This design was run with modified .lib files in place of the original ASAP7 PDK's. Gate delays, capacitances and power were changed (see the excerpt below), so these are not the results of the original ASAP7. The PDK's .lef, .gds and wire RC files are unchanged.

## src/rtl/blk_rom_arbiter.sv

```systemverilog
// Round-robin burst arbiter in front of a single-port block ROM with 1-cycle read latency.
// Grants one requester at a time and streams its burst at one word per cycle.
module blk_rom_arbiter #(
  parameter int NumReq    = 4,
  parameter int AddrWidth = 12,
  parameter int DataWidth = 9,
  parameter int LenWidth  = 4
) (
  input  logic                          clka,
  input  logic                          reset,
  input  logic [NumReq-1:0]             req_valid,
  input  logic [NumReq*AddrWidth-1:0]   req_addr,
  input  logic [NumReq*LenWidth-1:0]    req_len,
  output logic [NumReq-1:0]             req_ready,
  output logic                          rom_ena,
  output logic [AddrWidth-1:0]          rom_addra,
  input  logic [DataWidth-1:0]          rom_douta,
  output logic                          rsp_valid,
  output logic [$clog2(NumReq)-1:0]     rsp_id,
  output logic                          rsp_last,
  output logic [DataWidth-1:0]          rsp_data
);

  localparam int IdW = $clog2(NumReq);

  typedef enum logic {IDLE, BURST} state_t;

  state_t                state;
  logic [IdW-1:0]        rr_ptr;
  logic [IdW-1:0]        owner;
  logic [AddrWidth-1:0]  next_addr;
  logic [LenWidth-1:0]   remaining;

  logic                  grant_any;
  logic [IdW-1:0]        grant_idx;
  logic [AddrWidth-1:0]  start_addr;
  logic [LenWidth-1:0]   start_left;
  logic [IdW-1:0]        issue_id;
  logic                  issue_last;

  logic                  rsp_valid_q;
  logic [IdW-1:0]        rsp_id_q;
  logic                  rsp_last_q;

  logic [AddrWidth-1:0]  addr_arr [NumReq];
  logic [LenWidth-1:0]   len_arr  [NumReq];

  for (genvar i = 0; i < NumReq; i++) begin : g_unpack
    assign addr_arr[i] = req_addr[i*AddrWidth +: AddrWidth];
    assign len_arr[i]  = req_len[i*LenWidth +: LenWidth];
  end

  // Scan from rr_ptr upward with wrap; iterating downward lets the nearest candidate win.
  always_comb begin : grant_search
    int cand;
    grant_any = 1'b0;
    grant_idx = '0;
    cand      = 0;
    for (int k = NumReq - 1; k >= 0; k--) begin
      cand = int'(rr_ptr) + k;
      if (cand >= NumReq) cand = cand - NumReq;
      if (req_valid[cand[IdW-1:0]]) begin
        grant_any = 1'b1;
        grant_idx = cand[IdW-1:0];
      end
    end
  end

  // A length field of zero wraps to all-ones here, i.e. 2^LenWidth beats in total.
  assign start_addr = addr_arr[grant_idx];
  assign start_left = len_arr[grant_idx] - LenWidth'(1);

  always_comb begin
    req_ready  = '0;
    rom_ena    = 1'b0;
    rom_addra  = '0;
    issue_id   = owner;
    issue_last = 1'b0;
    if (!reset) begin
      if (state == BURST) begin
        rom_ena    = 1'b1;
        rom_addra  = next_addr;
        issue_last = (remaining == LenWidth'(1));
      end else if (grant_any) begin
        rom_ena              = 1'b1;
        rom_addra            = start_addr;
        req_ready[grant_idx] = 1'b1;
        issue_id             = grant_idx;
        issue_last           = (start_left == '0);
      end
    end
  end

  always_ff @(posedge clka) begin
    if (reset) begin
      state     <= IDLE;
      rr_ptr    <= '0;
      owner     <= '0;
      next_addr <= '0;
      remaining <= '0;
    end else begin
      case (state)
        IDLE: begin
          if (grant_any) begin
            owner     <= grant_idx;
            next_addr <= start_addr + AddrWidth'(1);
            remaining <= start_left;
            rr_ptr    <= (grant_idx == IdW'(NumReq - 1)) ? '0 : grant_idx + IdW'(1);
            if (start_left != '0) state <= BURST;
          end
        end
        BURST: begin
          next_addr <= next_addr + AddrWidth'(1);
          remaining <= remaining - LenWidth'(1);
          if (remaining == LenWidth'(1)) state <= IDLE;
        end
        default: state <= IDLE;
      endcase
    end
  end

  // Response tags trail the ROM read by one cycle to line up with rom_douta.
  always_ff @(posedge clka) begin
    if (reset) begin
      rsp_valid_q <= 1'b0;
      rsp_id_q    <= '0;
      rsp_last_q  <= 1'b0;
    end else begin
      rsp_valid_q <= rom_ena;
      rsp_id_q    <= issue_id;
      rsp_last_q  <= issue_last;
    end
  end

  assign rsp_valid = rsp_valid_q & ~reset;
  assign rsp_id    = reset ? '0 : rsp_id_q;
  assign rsp_last  = rsp_last_q & ~reset;
  assign rsp_data  = rom_douta;

endmodule

```

## config.mk

```make
export PLATFORM = asap7
export DESIGN_NAME = blk_rom_arbiter
export DESIGN_NICKNAME = d
export VERILOG_FILES = /design/src/rtl/blk_rom_arbiter.sv
export SDC_FILE = /design/constraint.sdc
export NUM_CORES = 1
export LEC_CHECK = 0
export ABC_AREA = 1
export BUFFER_PORTS_ARGS = -buffer_cell BUFx2_ASAP7_75t_R
export CORE_MARGIN = 1
export CORE_UTILIZATION = 54
export CORNER = WC
export CTS_BUF_LIST = BUFx16f_ASAP7_75t_R
export CTS_CLUSTER_SIZE = 25
export DETAILED_ROUTE_END_ITERATION = 6
export GPL_ROUTABILITY_DRIVEN = 0
export PLACE_DENSITY = 0.91
export SETUP_SLACK_MARGIN = 40.0
export SYNTH_ARGS = -nofsm -noshare
export SYNTH_HDL_FRONTEND = slang
export SYNTH_SLANG_ARGS = --single-unit
export TNS_END_PERCENT = 5
export WC_NLDM_LIB_FILES = /design/modified/asap7sc7p5t_AO_RVT_SS_nldm_211120.lib /design/modified/asap7sc7p5t_INVBUF_RVT_SS_nldm_220122.lib /design/modified/asap7sc7p5t_OA_RVT_SS_nldm_211120.lib /design/modified/asap7sc7p5t_SIMPLE_RVT_SS_nldm_211120.lib /design/modified/asap7sc7p5t_SEQ_RVT_SS_nldm_220123.lib
```

## constraint.sdc

```tcl
# times in ps, capacitances in fF
create_clock -name clka -period 475 [get_ports clka]
set_input_delay 71.25 -clock clka [delete_from_list [all_inputs] [get_ports clka]]
set_output_delay 71.25 -clock clka [all_outputs]
set_load 3 [all_outputs]
```

## asap7_excerpts/config.mk

```make
# Some lines of asap7/config.mk
# A value set with ?= is a default, which the design's own settings replace.
export DONT_USE_CELLS          = *x1p*_ASAP7* *xp*_ASAP7*
export DONT_USE_CELLS          += SDF* ICG*
export IO_PLACER_H             ?= M4
export IO_PLACER_V             ?= M5
export PLACE_DENSITY ?= 0.60
export MIN_ROUTING_LAYER       ?= M2
export MIN_CLK_ROUTING_LAYER   ?= M4
export MAX_ROUTING_LAYER       ?= M7
```

## asap7_excerpts/tech.lef

```lef
# Some lines of asap7/lef/asap7_tech_1x_201209.lef
LAYER M1
  TYPE ROUTING ;
  DIRECTION VERTICAL ;
  PITCH 0.036 ;
  WIDTH 0.018 ;
END M1
LAYER M2
  TYPE ROUTING ;
  DIRECTION HORIZONTAL ;
  WIDTH 0.018 ;
  PITCH 0.045 0.036 ;
END M2
LAYER M3
  TYPE ROUTING ;
  DIRECTION VERTICAL ;
  PITCH 0.036 ;
  WIDTH 0.018 ;
END M3
LAYER M4
  TYPE ROUTING ;
  DIRECTION HORIZONTAL ;
  PITCH 0.048 ;
  WIDTH 0.024 ;
END M4
LAYER M5
  TYPE ROUTING ;
  DIRECTION VERTICAL ;
  PITCH 0.048 ;
  WIDTH 0.024 ;
END M5
LAYER M6
  TYPE ROUTING ;
  DIRECTION HORIZONTAL ;
  PITCH 0.064 ;
  WIDTH 0.032 ;
END M6
LAYER M7
  TYPE ROUTING ;
  DIRECTION VERTICAL ;
  PITCH 0.064 ;
  WIDTH 0.032 ;
  TYPE ROUTING ;
  DIRECTION VERTICAL ;
END M7
# Some lines of asap7/lef/asap7sc7p5t_28_R_1x_220121a.lef
SITE asap7sc7p5t
  CLASS CORE ;
  SIZE 0.054 BY 0.270 ;
END asap7sc7p5t
```

## asap7_excerpts/setRC.tcl

```tcl
# Some lines of asap7/setRC.tcl
# kohm/um and fF/um, for estimates until the routed wires are extracted.
set_layer_rc -layer M2 -resistance 4.62311E-02 -capacitance 1.84542E-01
set_layer_rc -layer M3 -resistance 3.63251E-02 -capacitance 1.53955E-01
set_layer_rc -layer M4 -resistance 2.03083E-02 -capacitance 1.89434E-01
set_layer_rc -layer M5 -resistance 1.93005E-02 -capacitance 1.71593E-01
set_layer_rc -layer M6 -resistance 1.18619E-02 -capacitance 1.76146E-01
set_layer_rc -layer M7 -resistance 1.25311E-02 -capacitance 1.47030E-01
set_wire_rc -signal -resistance 3.23151E-02 -capacitance 1.73323E-01
set_wire_rc -clock -resistance 5.13971E-02 -capacitance 1.44549E-01
```

## asap7_excerpts/modified/cells.lib

```liberty
/* modified .lib (not the original values) */
/* An excerpt, not the whole library; the values are the modified ones that the flow read. It holds,
   for a selection of cell families, the type with the most total area after synthesis (run 1). Some
   cells of the worst setup path after layout (run 1) are included. Delay tables are given for some
   arcs of that path, cut to the rows and columns near its slews and loads. Of an arc's conditions,
   only those that set its delay on the path are kept. Further tables are examples, with their first
   few index points only. All files have the units and conditions of the first. Everything else is
   left out. */
/* /design/modified/asap7sc7p5t_AO_RVT_SS_nldm_211120.lib (modified) */
library (asap7sc7p5t_AO_RVT_SS_nldm_211120) {
  delay_model : table_lookup;
  capacitive_load_unit (1,ff);
  leakage_power_unit : "1pW";
  time_unit : "1ps";
  voltage_unit : "1V";
  nom_voltage : 0.63;
  lu_table_template (delay_template_7x7_x1) {
    variable_1 : input_net_transition;
    variable_2 : total_output_net_capacitance;
  }
  power_lut_template (power_template_7x7_x1) {
    variable_1 : input_transition_time;
    variable_2 : total_output_net_capacitance;
  }
  cell (AO21x1_ASAP7_75t_R) {
    area : 0.08748;
    pin (Y) {
      direction : output;
      function : "(A1 * A2) + (B)";
      timing () {
        related_pin : "A1";
        timing_sense : positive_unate;
        timing_type : combinational;
        cell_fall (delay_template_7x7_x1) {
          index_1 ("10, 20");
          index_2 ("0.72, 1.44, 2.88");
          values ( \
            "16.145, 18.5738, 22.6873", \
            "17.6546, 20.0543, 24.1834" \
          );
        }
      }
    }
    pin (A1) {
      direction : input;
      capacitance : 0.627697;
    }
    pin (A2) {
      direction : input;
      capacitance : 0.644467;
    }
    pin (B) {
      direction : input;
      capacitance : 0.645552;
    }
  }
  cell (AOI21x1_ASAP7_75t_R) {
    area : 0.11664;
    leakage_power () {
      value : 651.157;
    }
    pin (Y) {
      direction : output;
      function : "(!A1 * !B) + (!A2 * !B)";
      internal_power () {
        related_pin : "B";
        when : "(!A1 * !A2)";
        rise_power (power_template_7x7_x1) {
          index_1 ("5, 10, 20");
          index_2 ("0.36, 0.72");
          values ( \
            "0.186606, 0.188891", \
            "0.18339, 0.184602", \
            "0.179679, 0.180872" \
          );
        }
      }
    }
    pin (A1) {
      direction : input;
      capacitance : 1.25593;
    }
    pin (A2) {
      direction : input;
      capacitance : 1.08013;
    }
    pin (B) {
      direction : input;
      capacitance : 1.30095;
    }
  }
}
/* /design/modified/asap7sc7p5t_INVBUF_RVT_SS_nldm_220122.lib (modified) */
library (asap7sc7p5t_INVBUF_RVT_SS_nldm_211120) {
  lu_table_template (delay_template_7x7_x1) {
    variable_1 : input_net_transition;
    variable_2 : total_output_net_capacitance;
  }
  cell (BUFx2_ASAP7_75t_R) {
    area : 0.0729;
    leakage_power () {
      value : 773.219;
    }
    pin (Y) {
      direction : output;
      function : "A";
      timing () {
        related_pin : "A";
        timing_sense : positive_unate;
        timing_type : combinational;
        cell_rise (delay_template_7x7_x1) {
          index_1 ("5, 10, 20");
          index_2 ("2.88, 5.76, 11.52");
          values ( \
            "15.4465, 20.47, 30.1846", \
            "16.4453, 21.4171, 31.1743", \
            "18.2886, 23.3167, 33.0356" \
          );
        }
      }
    }
    pin (A) {
      direction : input;
      capacitance : 0.71923;
    }
  }
  cell (INVx1_ASAP7_75t_R) {
    area : 0.04374;
    leakage_power () {
      value : 254.577;
    }
    pin (Y) {
      direction : output;
      function : "!A";
    }
    pin (A) {
      direction : input;
      capacitance : 0.561403;
    }
  }
  cell (INVx2_ASAP7_75t_R) {
    area : 0.05832;
    pin (Y) {
      direction : output;
      function : "!A";
      timing () {
        related_pin : "A";
        timing_sense : negative_unate;
        timing_type : combinational;
        cell_rise (delay_template_7x7_x1) {
          index_1 ("20, 40");
          index_2 ("1.44, 2.88");
          values ( \
            "10.101, 13.5721", \
            "13.3727, 18.23" \
          );
        }
      }
    }
    pin (A) {
      direction : input;
      capacitance : 1.07608;
    }
  }
}
/* /design/modified/asap7sc7p5t_OA_RVT_SS_nldm_211120.lib (modified) */
library (asap7sc7p5t_OA_RVT_SS_nldm_211120) {
  lu_table_template (delay_template_7x7_x1) {
    variable_1 : input_net_transition;
    variable_2 : total_output_net_capacitance;
  }
  power_lut_template (power_template_7x7_x1) {
    variable_1 : input_transition_time;
    variable_2 : total_output_net_capacitance;
  }
  cell (OAI21x1_ASAP7_75t_R) {
    area : 0.11664;
    leakage_power () {
      value : 992.789;
    }
    pin (Y) {
      direction : output;
      function : "(!A1 * !A2) + (!B)";
      timing () {
        related_pin : "B";
        timing_sense : negative_unate;
        timing_type : combinational;
        when : "(!A1 * A2)";
        cell_fall (delay_template_7x7_x1) {
          index_1 ("20, 40, 80");
          index_2 ("0.72, 1.44");
          values ( \
            "9.93269, 11.9692", \
            "12.9566, 15.614", \
            "17.0099, 20.7063" \
          );
        }
      }
      internal_power () {
        related_pin : "B";
        when : "(!A1 * A2)";
        rise_power (power_template_7x7_x1) {
          index_1 ("5, 10, 20");
          index_2 ("0.72, 1.44");
          values ( \
            "0.322788, 0.326827", \
            "0.317051, 0.321081", \
            "0.309313, 0.314742" \
          );
        }
      }
    }
    pin (A1) {
      direction : input;
      capacitance : 0.976828;
    }
    pin (A2) {
      direction : input;
      capacitance : 0.830649;
    }
    pin (B) {
      direction : input;
      capacitance : 1.10918;
    }
  }
}
/* /design/modified/asap7sc7p5t_SIMPLE_RVT_SS_nldm_211120.lib (modified) */
library (asap7sc7p5t_SIMPLE_RVT_SS_nldm_211120) {
  lu_table_template (delay_template_7x7_x1) {
    variable_1 : input_net_transition;
    variable_2 : total_output_net_capacitance;
  }
  cell (AND2x2_ASAP7_75t_R) {
    area : 0.08748;
    leakage_power () {
      value : 880.799;
    }
    pin (Y) {
      direction : output;
      function : "(A * B)";
      timing () {
        related_pin : "B";
        timing_sense : positive_unate;
        timing_type : combinational;
        cell_rise (delay_template_7x7_x1) {
          index_1 ("10, 20");
          index_2 ("1.44, 2.88, 5.76");
          values ( \
            "21.6388, 25.7867, 33.0723", \
            "23.9896, 28.1261, 35.4371" \
          );
        }
      }
    }
    pin (A) {
      direction : input;
      capacitance : 0.51462;
    }
    pin (B) {
      direction : input;
      capacitance : 0.563946;
    }
  }
  cell (NAND2x1_ASAP7_75t_R) {
    area : 0.08748;
    leakage_power () {
      value : 601.741;
    }
    pin (Y) {
      direction : output;
      function : "(!A) + (!B)";
      timing () {
        related_pin : "A";
        timing_sense : negative_unate;
        timing_type : combinational;
        cell_rise (delay_template_7x7_x1) {
          index_1 ("5, 10");
          index_2 ("0.72, 1.44, 2.88");
          values ( \
            "13.1337, 17.2982, 25.4518", \
            "14.5763, 18.7766, 26.964" \
          );
        }
      }
    }
    pin (A) {
      direction : input;
      capacitance : 1.16537;
    }
    pin (B) {
      direction : input;
      capacitance : 1.1648;
    }
  }
  cell (NOR2x1_ASAP7_75t_R) {
    area : 0.08748;
    leakage_power () {
      value : 838.569;
    }
    pin (Y) {
      direction : output;
      function : "(!A * !B)";
      timing () {
        related_pin : "B";
        timing_sense : negative_unate;
        timing_type : combinational;
        cell_fall (delay_template_7x7_x1) {
          index_1 ("20, 40, 80");
          index_2 ("0.72, 1.44, 2.88");
          values ( \
            "11.1307, 13.8823, 19.014", \
            "14.8303, 18.5772, 24.4294", \
            "20.0836, 25.3589, 33.3899" \
          );
        }
      }
    }
    pin (A) {
      direction : input;
      capacitance : 1.07183;
    }
    pin (B) {
      direction : input;
      capacitance : 1.08945;
    }
  }
  cell (OR2x2_ASAP7_75t_R) {
    area : 0.08748;
    leakage_power () {
      value : 1274.9;
    }
    pin (Y) {
      direction : output;
      function : "(A) + (B)";
      timing () {
        related_pin : "A";
        timing_sense : positive_unate;
        timing_type : combinational;
        cell_rise (delay_template_7x7_x1) {
          index_1 ("5, 10");
          index_2 ("1.44, 2.88");
          values ( \
            "22.529, 27.1116", \
            "24.1553, 28.7336" \
          );
        }
      }
    }
    pin (A) {
      direction : input;
      capacitance : 0.463573;
    }
    pin (B) {
      direction : input;
      capacitance : 0.477085;
    }
  }
  cell (XOR2x2_ASAP7_75t_R) {
    area : 0.16038;
    leakage_power () {
      value : 2139.49;
    }
    pin (Y) {
      direction : output;
      function : "(A * !B) + (!A * B)";
      timing () {
        related_pin : "A";
        timing_sense : positive_unate;
        timing_type : combinational;
        when : "!B";
        cell_rise (delay_template_7x7_x1) {
          index_1 ("5, 10");
          index_2 ("1.44, 2.88");
          values ( \
            "19.114, 22.6469", \
            "19.9568, 23.4822" \
          );
        }
      }
    }
    pin (A) {
      direction : input;
      capacitance : 0.915035;
    }
    pin (B) {
      direction : input;
      capacitance : 0.973248;
    }
  }
}
/* /design/modified/asap7sc7p5t_SEQ_RVT_SS_nldm_220123.lib (modified) */
library (asap7sc7p5t_SEQ_RVT_SS_nldm_220123) {
  lu_table_template (delay_template_7x7) {
    variable_1 : input_net_transition;
    variable_2 : total_output_net_capacitance;
  }
  power_lut_template (passive_power_template_7x1) {
    variable_1 : input_transition_time;
  }
  cell (DFFHQNx1_ASAP7_75t_R) {
    area : 0.2916;
    leakage_power () {
      value : 1637.08;
    }
    pin (QN) {
      direction : output;
      function : "IQN";
      timing () {
        related_pin : "CLK";
        timing_sense : non_unate;
        timing_type : rising_edge;
        cell_fall (delay_template_7x7) {
          index_1 ("5, 10");
          index_2 ("0.72, 1.44");
          values ( \
            "55.1546, 61.8012", \
            "56.605, 63.2481" \
          );
        }
      }
    }
    pin (CLK) {
      direction : input;
      capacitance : 0.451104;
      internal_power () {
        when : "(!D * !QN)";
        fall_power (passive_power_template_7x1) {
          index_1 ("5, 10");
          values ( \
            "0.631823, 0.628879" \
          );
        }
      }
    }
    pin (D) {
      direction : input;
      capacitance : 0.529973;
    }
    ff (IQN,IQNN) {
      clocked_on : "CLK";
      next_state : "!D";
    }
  }
}
```

Results with the modified .lib:
==> Cells and area after synthesis (run 1), for the excerpt's cell types <==
{ "synth_cell_usage": {"columns": ["cell", "n", "area_um2"], "rows": [
  ["DFFHQNx1", 23, 6.707],
  ["AOI21x1", 56, 6.532],
  ["OAI21x1", 33, 3.849],
  ["NOR2x1", 43, 3.762],
  ["INVx1", 65, 2.843],
  ["AO21x1", 28, 2.449],
  ["BUFx2", 27, 1.968],
  ["AND2x2", 22, 1.925],
  ["XOR2x2", 8, 1.283],
  ["NAND2x1", 8, 0.700],
  ["OR2x2", 3, 0.262],
  ["INVx2", 2, 0.117],
  ["other types (26)", 90, 12.728],
  ["total", 408, 45.125]
]} }

==> Worst setup path after layout (run 1), arc by arc <==
With extracted wires. A load is pins plus wire; the timer also models wire resistance, so a delay can differ from the table's value at that load.
{ "layout_path_start": {"path_kind": "reg2out", "launch_clk_at_ps": 27.8} }
{ "layout_arcs": {"columns": ["cell", "arc", "edge_in_out", "input_wire_delay_ps", "in_slew_ps", "fanout", "output_load_fF", "arc_delay_ps", "t_out_ps"], "rows": [
  ["DFFHQNx1", "CLK -> QN", "rise -> fall", 0.0, 10.0, 1, 1.07, 59.8, 87.6],
  ["BUFx5", "A -> Y", "fall -> fall", 0.1, 27.8, 13, 13.52, 28.3, 116.0],
  ["AND2x2", "A -> Y", "fall -> fall", 0.6, 21.0, 4, 4.12, 31.5, 148.1],
  ["AO21x1", "B -> Y", "fall -> fall", 0.5, 21.7, 2, 2.28, 23.0, 171.6],
  ["AO21x1", "A1 -> Y", "fall -> fall", 0.3, 16.2, 1, 0.75, 17.2, 189.1],
  ["AO21x1", "B -> Y", "fall -> fall", 0.1, 8.0, 1, 1.37, 18.8, 207.9],
  ["AOI22x1", "B2 -> Y", "fall -> rise", 0.1, 11.3, 1, 1.67, 13.3, 221.2],
  ["BUFx6f", "A -> Y", "rise -> rise", 0.1, 20.9, 6, 9.20, 17.5, 238.9],
  ["BUFx4f", "A -> Y", "rise -> rise", 0.4, 15.1, 9, 11.85, 20.1, 259.4],
  ["OAI21x1", "B -> Y", "rise -> fall", 2.3, 28.1, 1, 1.19, 12.6, 274.4],
  ["AOI21x1", "A2 -> Y", "fall -> rise", 0.1, 13.5, 2, 2.69, 15.3, 289.8],
  ["NOR2x1", "B -> Y", "rise -> fall", 0.4, 30.3, 2, 2.25, 19.3, 309.5],
  ["INVx2", "A -> Y", "fall -> rise", 0.1, 25.4, 2, 2.25, 13.1, 322.6],
  ["AND2x2", "B -> Y", "rise -> rise", 0.3, 16.0, 1, 0.73, 21.0, 343.9],
  ["BUFx2", "A -> Y", "rise -> rise", 0.0, 9.9, 1, 3.18, 16.8, 360.7]
]} }
{ "layout_path_end": {"arrival_ps": 361.0, "t_required_ps": 403.7, "slack_ps": 42.7} }

Results with the modified .lib:
==> results of run 1 <==
-- repair_timing --
item,CTS,global route
pin swaps,1,2
gates cloned,0,0
setup buffers,1,2
gates resized for setup,15,8
setup endpoints to repair,18,8
hold endpoints to repair,0,0
-- metrics by stage --
stage          hold WS (ps)  cell area [µm²]  utilization  setup WS [ps]  cells
6_report              68.28            53.45       0.6613          42.74    548
5_1_grt               71.02            53.45       0.6613          35.69    548
4_1_cts               68.64            53.17       0.6578          41.50    546
3_5_place_dp          67.95            51.64       0.6389          24.53    541
3_3_place_gp          66.34            51.64       0.6389          40.42    541
2_1_floorplan         64.78            45.13            -          71.26    408
-- critical path, stage by stage, from the launching register on --
cell	delay [ps]
DFFHQNx1	60
BUFx5	28
AND2x2	32
AO21x1	23
AO21x1	17
AO21x1	19
AOI22x1	13
BUFx6f	18
BUFx4f	20
OAI21x1	13
AOI21x1	15
NOR2x1	19
INVx2	13
AND2x2	21
BUFx2	17
-- final cells by class --
cell class / instances / area, µm² / share of cell area
multi-input combinational: 281 / 32.60 / 0.6099
timing repair buffer: 106 / 8.092 / 0.1514
sequential: 23 / 6.707 / 0.1255
inverter: 68 / 3.076 / 0.05756
tap: 66 / 1.925 / 0.03601
clock buffer: 3 / 0.9623 / 0.01800
clock inverter: 1 / 0.08748 / 0.001637
-- registers in the layout, summed over array words and instances (netlist names) --
register / count
next_addr: 12
remaining: 4
rr_ptr: 2
rsp_id_q: 2
rsp_last_q: 1
rsp_valid_q: 1
state: 1
-- Yosys cell counts (all sizes together) (4+ instances only) --
master | number | area (µm²)
AND2 | 23 | 2.070
AND3 | 6 | 0.5249
AO21 | 28 | 2.449
AO22 | 8 | 1.050
AOI21 | 56 | 6.532
AOI211 | 23 | 4.024
AOI22 | 7 | 1.021
BUF | 36 | 2.960
DFFHQN | 23 | 6.707
INV | 68 | 3.033
NAND2 | 9 | 0.8456
NOR2 | 45 | 4.053
OA21 | 4 | 0.4082
OAI21 | 33 | 3.849
OAI22 | 7 | 1.021
XNOR2 | 4 | 0.6561
XOR2 | 8 | 1.283
-- placed cells by master (no fill, tap or decap), types with 3 or more instances in the layout --
| master | n |
|---|---|
| NOR2x1 | 41 |
| AOI211x1 | 23 |
| OAI21x1 | 33 |
| AND3x1 | 6 |
| XOR2x2 | 8 |
| BUFx16f | 3 |
| AOI21x1 | 56 |
| OA21x2 | 4 |
| OR2x2 | 3 |
| XNOR2x2 | 3 |
| DFFHQNx1 | 23 |
| AND2x2 | 21 |
| INVx1 | 64 |
| OAI22x1 | 7 |
| NAND2x1 | 8 |
| NOR2x2 | 4 |
| AO221x1 | 3 |
| OA211x2 | 3 |
| AO21x1 | 28 |
| BUFx2 | 98 |
| AOI22x1 | 7 |
| BUFx5 | 4 |
| AO22x1 | 8 |
-- metal layers --
metal | vias to the layer above | global-route usage | part of all wire
M1 | 1518 | - | -
M2 | 1969 | 0.2061 | 0.35
M3 | 217 | 0.2009 | 0.50
M4 | 81 | 0.02351 | 0.091
M5 | 0 | 0.03562 | 0.055
M6 | 0 | 0 | 0
M7 | - | 0 | 0
-- logic make-up (layout without fill, tap and decap cells) --
logic type / after synthesis / in the layout
flip-flops: 23 / 23
AND/OR/NAND/NOR: 92 / 92
buffers and inverters: 104 / 178
AO/OA/AOI/OAI: 177 / 177
XOR/XNOR: 12 / 12
-- how the worst max path moves through the flow --
stage | depth (start not counted) | to | slack [ps]
global route | 14 | rom_addra[0] | 36
floorplan | 10 | rom_addra[11] | 71
finish | 14 | rom_addra[0] | 43
global placement | 13 | rom_addra[0] | 40
CTS | 14 | rom_addra[0] | 41
detailed placement | 14 | next_addr[8]$_SDFFE_PP0P_ | 25
==> metrics, run 1 <==
outcome=finished clean; Synth Flop Type=DFFHQNx1; share of cells above drive strength 1=0.3465; critical setup path kind=reg -> out; DIE AREA=124.1 µm²; largest net degree at the start of global routing=26; initial core utilization=0.5583; Clock Sinks=23; chip height=11.14 µm; main combinational cell family by area after synthesis=compound AO/OA/AOI/OAI gates; Synth Net Count=487; fillers=413; endpoints failing hold=0; ys async rst share=0; Seq/Total Area, Yosys=0.1486; RSZ-0062 raised after global routing=true; hold crit path type=reg -> reg; hold wc startpoint=next_addr[9]$_SDFFE_PP0P_; Compound-Gate Fraction of Synth Area=0.4879; drt first pass iters=4; maximum clock rate=2313 MHz; CTS tree=done; xor-xnor portion of the synthesized cell area=0.04297; IO Port Bufs=90; DRC errors left=0; DRT M2 WL=346 µm; routed wire length on M4=89 µm; Clock Path Buffers=2; Clock Latency Late Sink=28 ps; Clock Skews=2.297 ps; Final nets=562; number of CTS-inserted buffers=3; row cnt=33; setup tns final=0 ps; vias post-DR=3785; Ports=109; Clock Tree Root=BUFx16f; post-DR vias/cell=6.907; Slew @ Worst Pin=106.5 ps; antenna cells=0; Adder-Cell Fraction of Synth Area=0; Tcrit/Tclk final=0.9100; Critical path origin=rr_ptr[0]$_SDFFE_PP0P_; synth unique cells=38; area of the core=80.83 µm²; Reg2Reg Depth=14; Synth warnings=1; Worst Path Arrival=361 ps; WL final=975 µm; H-Tree Depth=1; Final setup viols=0; cts hold-fix bufs=0; Crit. End Element=primary output; Final HPWL DP=803.2 µm; ANT nets after route=0; DRT iter0 DRCs=63; Synth Cell Area=45.13 µm²; Reg clk slew, reported paths=10 ps; R2R Setup Slk=67 ps; Post-Synthesis Cells=408; register bit total from synthesis=23; WP data required=404 ps; GRT overflow=0; hold endpoint=next_addr[9]$_SDFFE_PP0P_; reg-to-reg startpoint=rr_ptr[0]$_SDFFE_PP0P_; Tmin final=432.3 ps; Synth Area per Inst=0.1106 µm²; simple-gate share of the synthesized area=0.1877; Horiz. Die Dim=11.14 µm; Final Max Slew Viols=0; M3 routed WL=485 µm; Hold Path Depth=2; global-route wire length before repair=1.596 mm; GRT Total Usage=0.09648; maxcap violations=0; CP max FO=13; number of global-route vias before repair=3664; Reg2Reg Capture Point=next_addr[8]$_SDFFE_PP0P_; startpoint types=flip-flop; wire per inst=1.779 µm; max_slew headroom=0.6673; Area Overhead vs Synth=18.45%
Power of run 1 is left out: the tool's default activity adds up to more than one toggle a clock period on the data nets, which glitch-free logic cannot reach.
==> run 2: changes to the inputs <==
CORE_ASPECT_RATIO = 0.9   (was not set)
Results with the modified .lib:
==> run 2 against run 1 <==
Compared with the run above:
- routed wire length rose by 6.8%
- count of clock-buffer cells in the layout did not move
- maximum frequency rose by 0.35%
- sequential share of layout area fell by 0.18 points
- clock skew fell by 0.69 ps
- via count rose by 3.7%
- first-iteration DRC count rose by 110%
- non-clock buffer count rose by 7
- critical path depth fell by 1
- cell area rose by 1.5%
==> metrics, run 2 (synthesis gave the netlist of run 1 again) <==
Clock Path Buffers=2 (unchanged); WL final=1.041 mm (+6.8%); DP Area=51.61 µm² (about the same); commonest non-fill, non-tap cells in the layout=105 x BUFx2, 64 x INVx1, 56 x AOI21x1; Clock Latency Late Sink=28 ps (about the same); post-DR vias/cell=7.125 (+3.2%); Slew @ Worst Pin=99.56 ps (-6.899 ps); antenna cells=0 (unchanged); Horiz. Die Dim=11.64 µm (+4.4%); worst hold slack=68.46 ps (+0.1792 ps); Worst Setup EP=rom_addra[0]; Reg2Reg Depth=14 (unchanged); Final HPWL DP=801.4 µm (-0.22%); critical setup path kind=reg -> out; GRT overflow=0 (unchanged); CTS tree=done; Tmin final=430.8 ps (-1.509 ps); Largest register FFs=12 (unchanged); Final Max Slew Viols=0 (unchanged); count of non-filler cells in the finished layout=551 (+0.55%); share of cells above drive strength 1=0.3681 (+0.02163); hold crit path type=reg -> reg; IO Port Bufs=90 (unchanged); reg-to-reg startpoint=rr_ptr[0]$_SDFFE_PP0P_; row cnt=31 (-6.1%); outcome=finished clean; number of CTS-inserted buffers=3 (unchanged); initial core utilization=0.5641 (+0.005806); WP data required=404 ps (about the same); cts hold-fix bufs=0 (unchanged); max_slew headroom=0.6889 (+0.02156); Largest Register=next_addr; Tcrit/Tclk final=0.9068 (-0.003177); CP max FO=23 (+10); biggest regs=next_addr (12), remaining (4); maximum clock rate=2322 MHz (+0.35%); DRC errors left=0 (unchanged); design area=54.24 µm² (+1.5%); Reg2Reg Capture Point=next_addr[8]$_SDFFE_PP0P_; Critical path origin=rr_ptr[0]$_SDFFE_PP0P_; startpoint types=flip-flop; commonest non-fill, non-tap cell in the layout=BUFx2; GRT Total Usage=0.1027 (+0.006194); DRT iter0 DRCs=135 (+110%); global-route wire length before repair=1.695 mm (+6.2%); Reg clk slew, reported paths=9 ps (about the same); setup tns final=0 ps (unchanged); endpoints failing hold=0 (unchanged); Ports=109 (unchanged); Final nets=569 (+1.2%); area of the core=80.00 µm² (-1.0%); maxcap violations=0 (unchanged); wire per inst=1.889 µm (+6.2%); Clock Sinks=23 (unchanged); Area Overhead vs Synth=20.19%; placed insts=538 (-0.55%); number of global-route vias before repair=3823 (+4.3%); RSZ-0062 raised after global routing=true; Clock Skews=1.602 ps (-0.6945 ps); largest net degree at the start of global routing=25 (-3.8%); drt first pass iters=2 (-2); Final setup viols=0 (unchanged); Clock Tree Root=BUFx16f; Worst Path Arrival=360 ps (-2 ps); DIE AREA=124.2 µm² (about the same); Crit. End Element=primary output; fillers=386 (-6.5%); vias post-DR=3926 (+3.7%); H-Tree Depth=1 (unchanged); ANT nets after route=0 (unchanged); R2R Setup Slk=72 ps (+5 ps); chip height=10.67 µm (-4.2%)
==> run 2: cell types whose count changed in the layout (fill, tap and decap cells not counted), sizes merged <==
cell / change
BUF: +7
==> run 2: area by class of cell <==
class / count / area [µm²] / share of cell area
Inverter: 68 / 3.106 / 0.05726
Timing Repair Buffer: 113 / 8.617 / 0.1589
Multi-Input combinational cell: 281 / 32.97 / 0.6078
Tap cell: 62 / 1.808 / 0.03333
Sequential cell: 23 / 6.707 / 0.1237
Clock inverter: 1 / 0.07290 / 0.001344
Clock buffer: 3 / 0.9623 / 0.01774
==> run 2: per-stage QoR <==
| step | util | setup slack (ps) |
|---|---|---|
| floorplan | - | 71.26 |
| global placement | 0.6452 | 38.60 |
| detailed placement | 0.6452 | 26.18 |
| CTS | 0.6650 | 43.02 |
| global route | 0.6780 | 33.61 |
| finish | 0.6780 | 44.25 |
==> run 2: critical path, cell delays in order, from the launching register on <==
cell	delay, ps
DFFHQNx1	64
BUFx5	26
AND2x4	22
NOR2x1	17
OAI21x1	20
OAI21x1	20
BUFx4f	34
AOI21x1	15
OAI21x1	15
AOI21x1	13
NOR2x1	19
INVx2	12
AND2x2	21
BUFx2	18
==> run 2: how the worst min path moves through the flow <==
stage	to	slack, ps	from	cells after the start
6_report	next_addr[8]$_SDFFE_PP0P_	68	next_addr[8]$_SDFFE_PP0P_	2
5_1_grt	next_addr[9]$_SDFFE_PP0P_	70	next_addr[9]$_SDFFE_PP0P_	2
4_1_cts	next_addr[9]$_SDFFE_PP0P_	68	next_addr[9]$_SDFFE_PP0P_	2
3_5_place_dp	next_addr[9]$_SDFFE_PP0P_	68	next_addr[9]$_SDFFE_PP0P_	2
3_3_place_gp	next_addr[7]$_SDFFE_PP0P_	66	next_addr[7]$_SDFFE_PP0P_	2
2_1_floorplan	next_addr[7]$_SDFFE_PP0P_	65	next_addr[7]$_SDFFE_PP0P_	2
==> run 2: layer usage <==
| layer | routed length [µm] | track usage | share of wire |
|---|---|---|---|
| M2 | 343 | 0.2193 | 0.33 |
| M3 | 516 | 0.2119 | 0.50 |
| M4 | 124 | 0.03446 | 0.12 |
| M5 | 56 | 0.03184 | 0.054 |
| M6 | 0 | 0.0005147 | 0 |
| M7 | 0 | 0 | 0 |
==> run 2: what timing repair did <==
item	in CTS	in global routing
setup buffers	2	6
setup endpoints to repair	12	5
resized for setup	17	13
pin swaps	1	2
cloned	0	1
Power of run 2 is left out for the same reason.
==> run 3: changes to the inputs <==
CORE_UTILIZATION = 55   (was 54)
CTS_BUF_LIST = BUFx4_ASAP7_75t_R   (was BUFx16f_ASAP7_75t_R)
PLACE_DENSITY = 0.92   (was 0.91)
Results with the modified .lib:
==> run 3 against run 2 <==
Compared with the run above:
- count of clock-buffer cells in the layout did not move
- flip-flop and latch count is the same
- sequential share of layout area fell by 0.083 points
- critical endpoint is now rom_addra[11]
- largest cell class unchanged
==> metrics, run 3 (synthesis gave the netlist of run 1 again) <==
outcome=finished clean; max_slew headroom=0.6593 (-0.02958); critical setup path kind=reg -> out; worst hold slack=67.53 ps (-0.9331 ps); placed insts=537 (-0.19%); Slew @ Worst Pin=109.0 ps (+9.465 ps); number of global-route vias before repair=3725 (-2.6%); commonest non-fill, non-tap cell in the layout=BUFx2; RSZ-0062 raised after global routing=true; Reg clk slew, reported paths=22 ps (+13 ps); antenna cells=0 (unchanged); commonest non-fill, non-tap cells in the layout=105 x BUFx2, 63 x INVx1, 56 x AOI21x1; reg-to-reg startpoint=rr_ptr[0]$_SDFFE_PP0P_; Clock Latency Late Sink=41 ps (+13 ps); ANT nets after route=0 (unchanged); Clock Sinks=23 (unchanged); number of CTS-inserted buffers=3 (unchanged); Tmin final=435.5 ps (+4.756 ps); Tcrit/Tclk final=0.9169 (+0.01001); Final Util=0.6864 (+0.008434); DRC errors left=0 (unchanged); area occupied by multi-input gates=33.01 µm² (+0.13%); Horiz. Die Dim=11.55 µm (-0.76%); CTS tree=done; fillers=351 (-9.1%); WL final=1.059 mm (+1.7%); GRT overflow=0 (unchanged); row cnt=31 (unchanged); Ports=109 (unchanged); Final setup viols=0 (unchanged); initial core utilization=0.5673 (+0.003205); Area Overhead vs Synth=21.00%; H-Tree Depth=1 (unchanged); count of non-filler cells in the finished layout=557 (+1.1%); hold wc startpoint=next_addr[8]$_SDFFE_PP0P_; wire per inst=1.901 µm (+0.63%); Largest register FFs=12 (unchanged); hold endpoint=next_addr[8]$_SDFFE_PP0P_; hold crit path type=reg -> reg; maximum clock rate=2296 MHz (-1.1%); setup tns final=0 ps (unchanged); post-DR vias/cell=7.032 (-1.3%); startpoint types=flip-flop; Reg2Reg Depth=15 (+1); global-route wire length before repair=1.668 mm (-1.6%); flip-flop and latch area=6.707 µm² (unchanged); Reg2Reg Capture Point=next_addr[8]$_SDFFE_PP0P_; Clock Tree Root=BUFx4; cts hold-fix bufs=0 (unchanged); Final Max Slew Viols=0 (unchanged); Final HPWL DP=817.8 µm (+2.0%); Crit. End Element=primary output; drt first pass iters=3 (+1); maxcap violations=0 (unchanged); Clock Path Buffers=2 (unchanged); Final nets=575 (+1.1%); endpoints failing hold=0 (unchanged); share of cells above drive strength 1=0.3838 (+0.01574); R2R Setup Slk=68 ps (-3 ps); DRT iter0 DRCs=114 (-16%); Largest Register=next_addr; biggest regs=next_addr (12), remaining (4); Clock Skews=3.522 ps (+1.920 ps); Worst Path Arrival=364 ps (+5 ps); Hold Path Depth=2 (unchanged); vias post-DR=3917 (-0.23%); GRT Total Usage=0.1024 (-0.0002715); largest net degree at the start of global routing=25 (unchanged); CP max FO=11 (-52%); area of the core=79.55 µm² (-0.56%); IO Port Bufs=90 (unchanged); chip height=10.59 µm (-0.75%); DIE AREA=122.3 µm² (-1.5%); WP data required=404 ps (about the same)
==> run 3: how the worst max path moves through the flow <==
| stage | start | endpoint | cells past startpoint |
|---|---|---|---|
| final | rr_ptr[0]$_SDFFE_PP0P_ | rom_addra[11] | 13 |
| after global placement | rr_ptr[0]$_SDFFE_PP0P_ | rom_addra[11] | 13 |
| after CTS | rr_ptr[0]$_SDFFE_PP0P_ | rom_addra[11] | 13 |
| after floorplan | rr_ptr[0]$_SDFFE_PP0P_ | rom_addra[11] | 10 |
| after global routing | rr_ptr[0]$_SDFFE_PP0P_ | rom_addra[11] | 13 |
| after detailed placement | rr_ptr[0]$_SDFFE_PP0P_ | rom_addra[11] | 13 |
==> run 3: layer usage <==
metal / vias to the layer above / part of all wire / routed length, µm / track usage
M6: 0 / 0 / 0 / 0.0005198
M2: 2001 / 0.35 / 366 / 0.2265
M1: 1544 / - / - / -
M5: 2 / 0.049 / 52 / 0.02583
M4: 68 / 0.11 / 120 / 0.03564
M3: 302 / 0.49 / 520 / 0.2074
M7: - / 0 / 0 / 0
==> run 3: layout make-up <==
| type | instances | area share |
|---|---|---|
| multi-input cells | 281 | 0.6045 |
| repair buffers | 119 | 0.1752 |
| flip-flops and latches | 23 | 0.1228 |
| inverters | 68 | 0.05741 |
| well taps | 62 | 0.03311 |
| clock buffers | 3 | 0.005607 |
| clock inverters | 1 | 0.001335 |
==> run 3: repair_timing <==
action                                  CTS  global route
setup buffers                             8             5
resized for setup                        32            16
pin swaps                                 1             6
cloned                                    1             2
endpoints found under the setup margin   16            12
==> run 3: metrics by stage <==
step	setup WS [ps]	cell area [µm²]
2_1_floorplan	71.26	45.13
3_3_place_gp	35.73	51.53
5_1_grt	29.08	54.60
6_report	39.49	54.60
3_5_place_dp	26.08	51.53
4_1_cts	36.49	53.46
==> run 3: critical path, stage by stage, from the launching register on <==
cell      delay (ps)
DFFHQNx1          68
BUFx5             28
XOR2x2            33
AOI21x1           14
AO21x1            19
AO21x1            19
AOI22x1           14
BUFx6f            17
BUFx12f           15
NOR2x2            10
AO22x1            20
AO221x1           27
AO22x2            21
BUFx3             16
Power of run 3 is left out for the same reason.
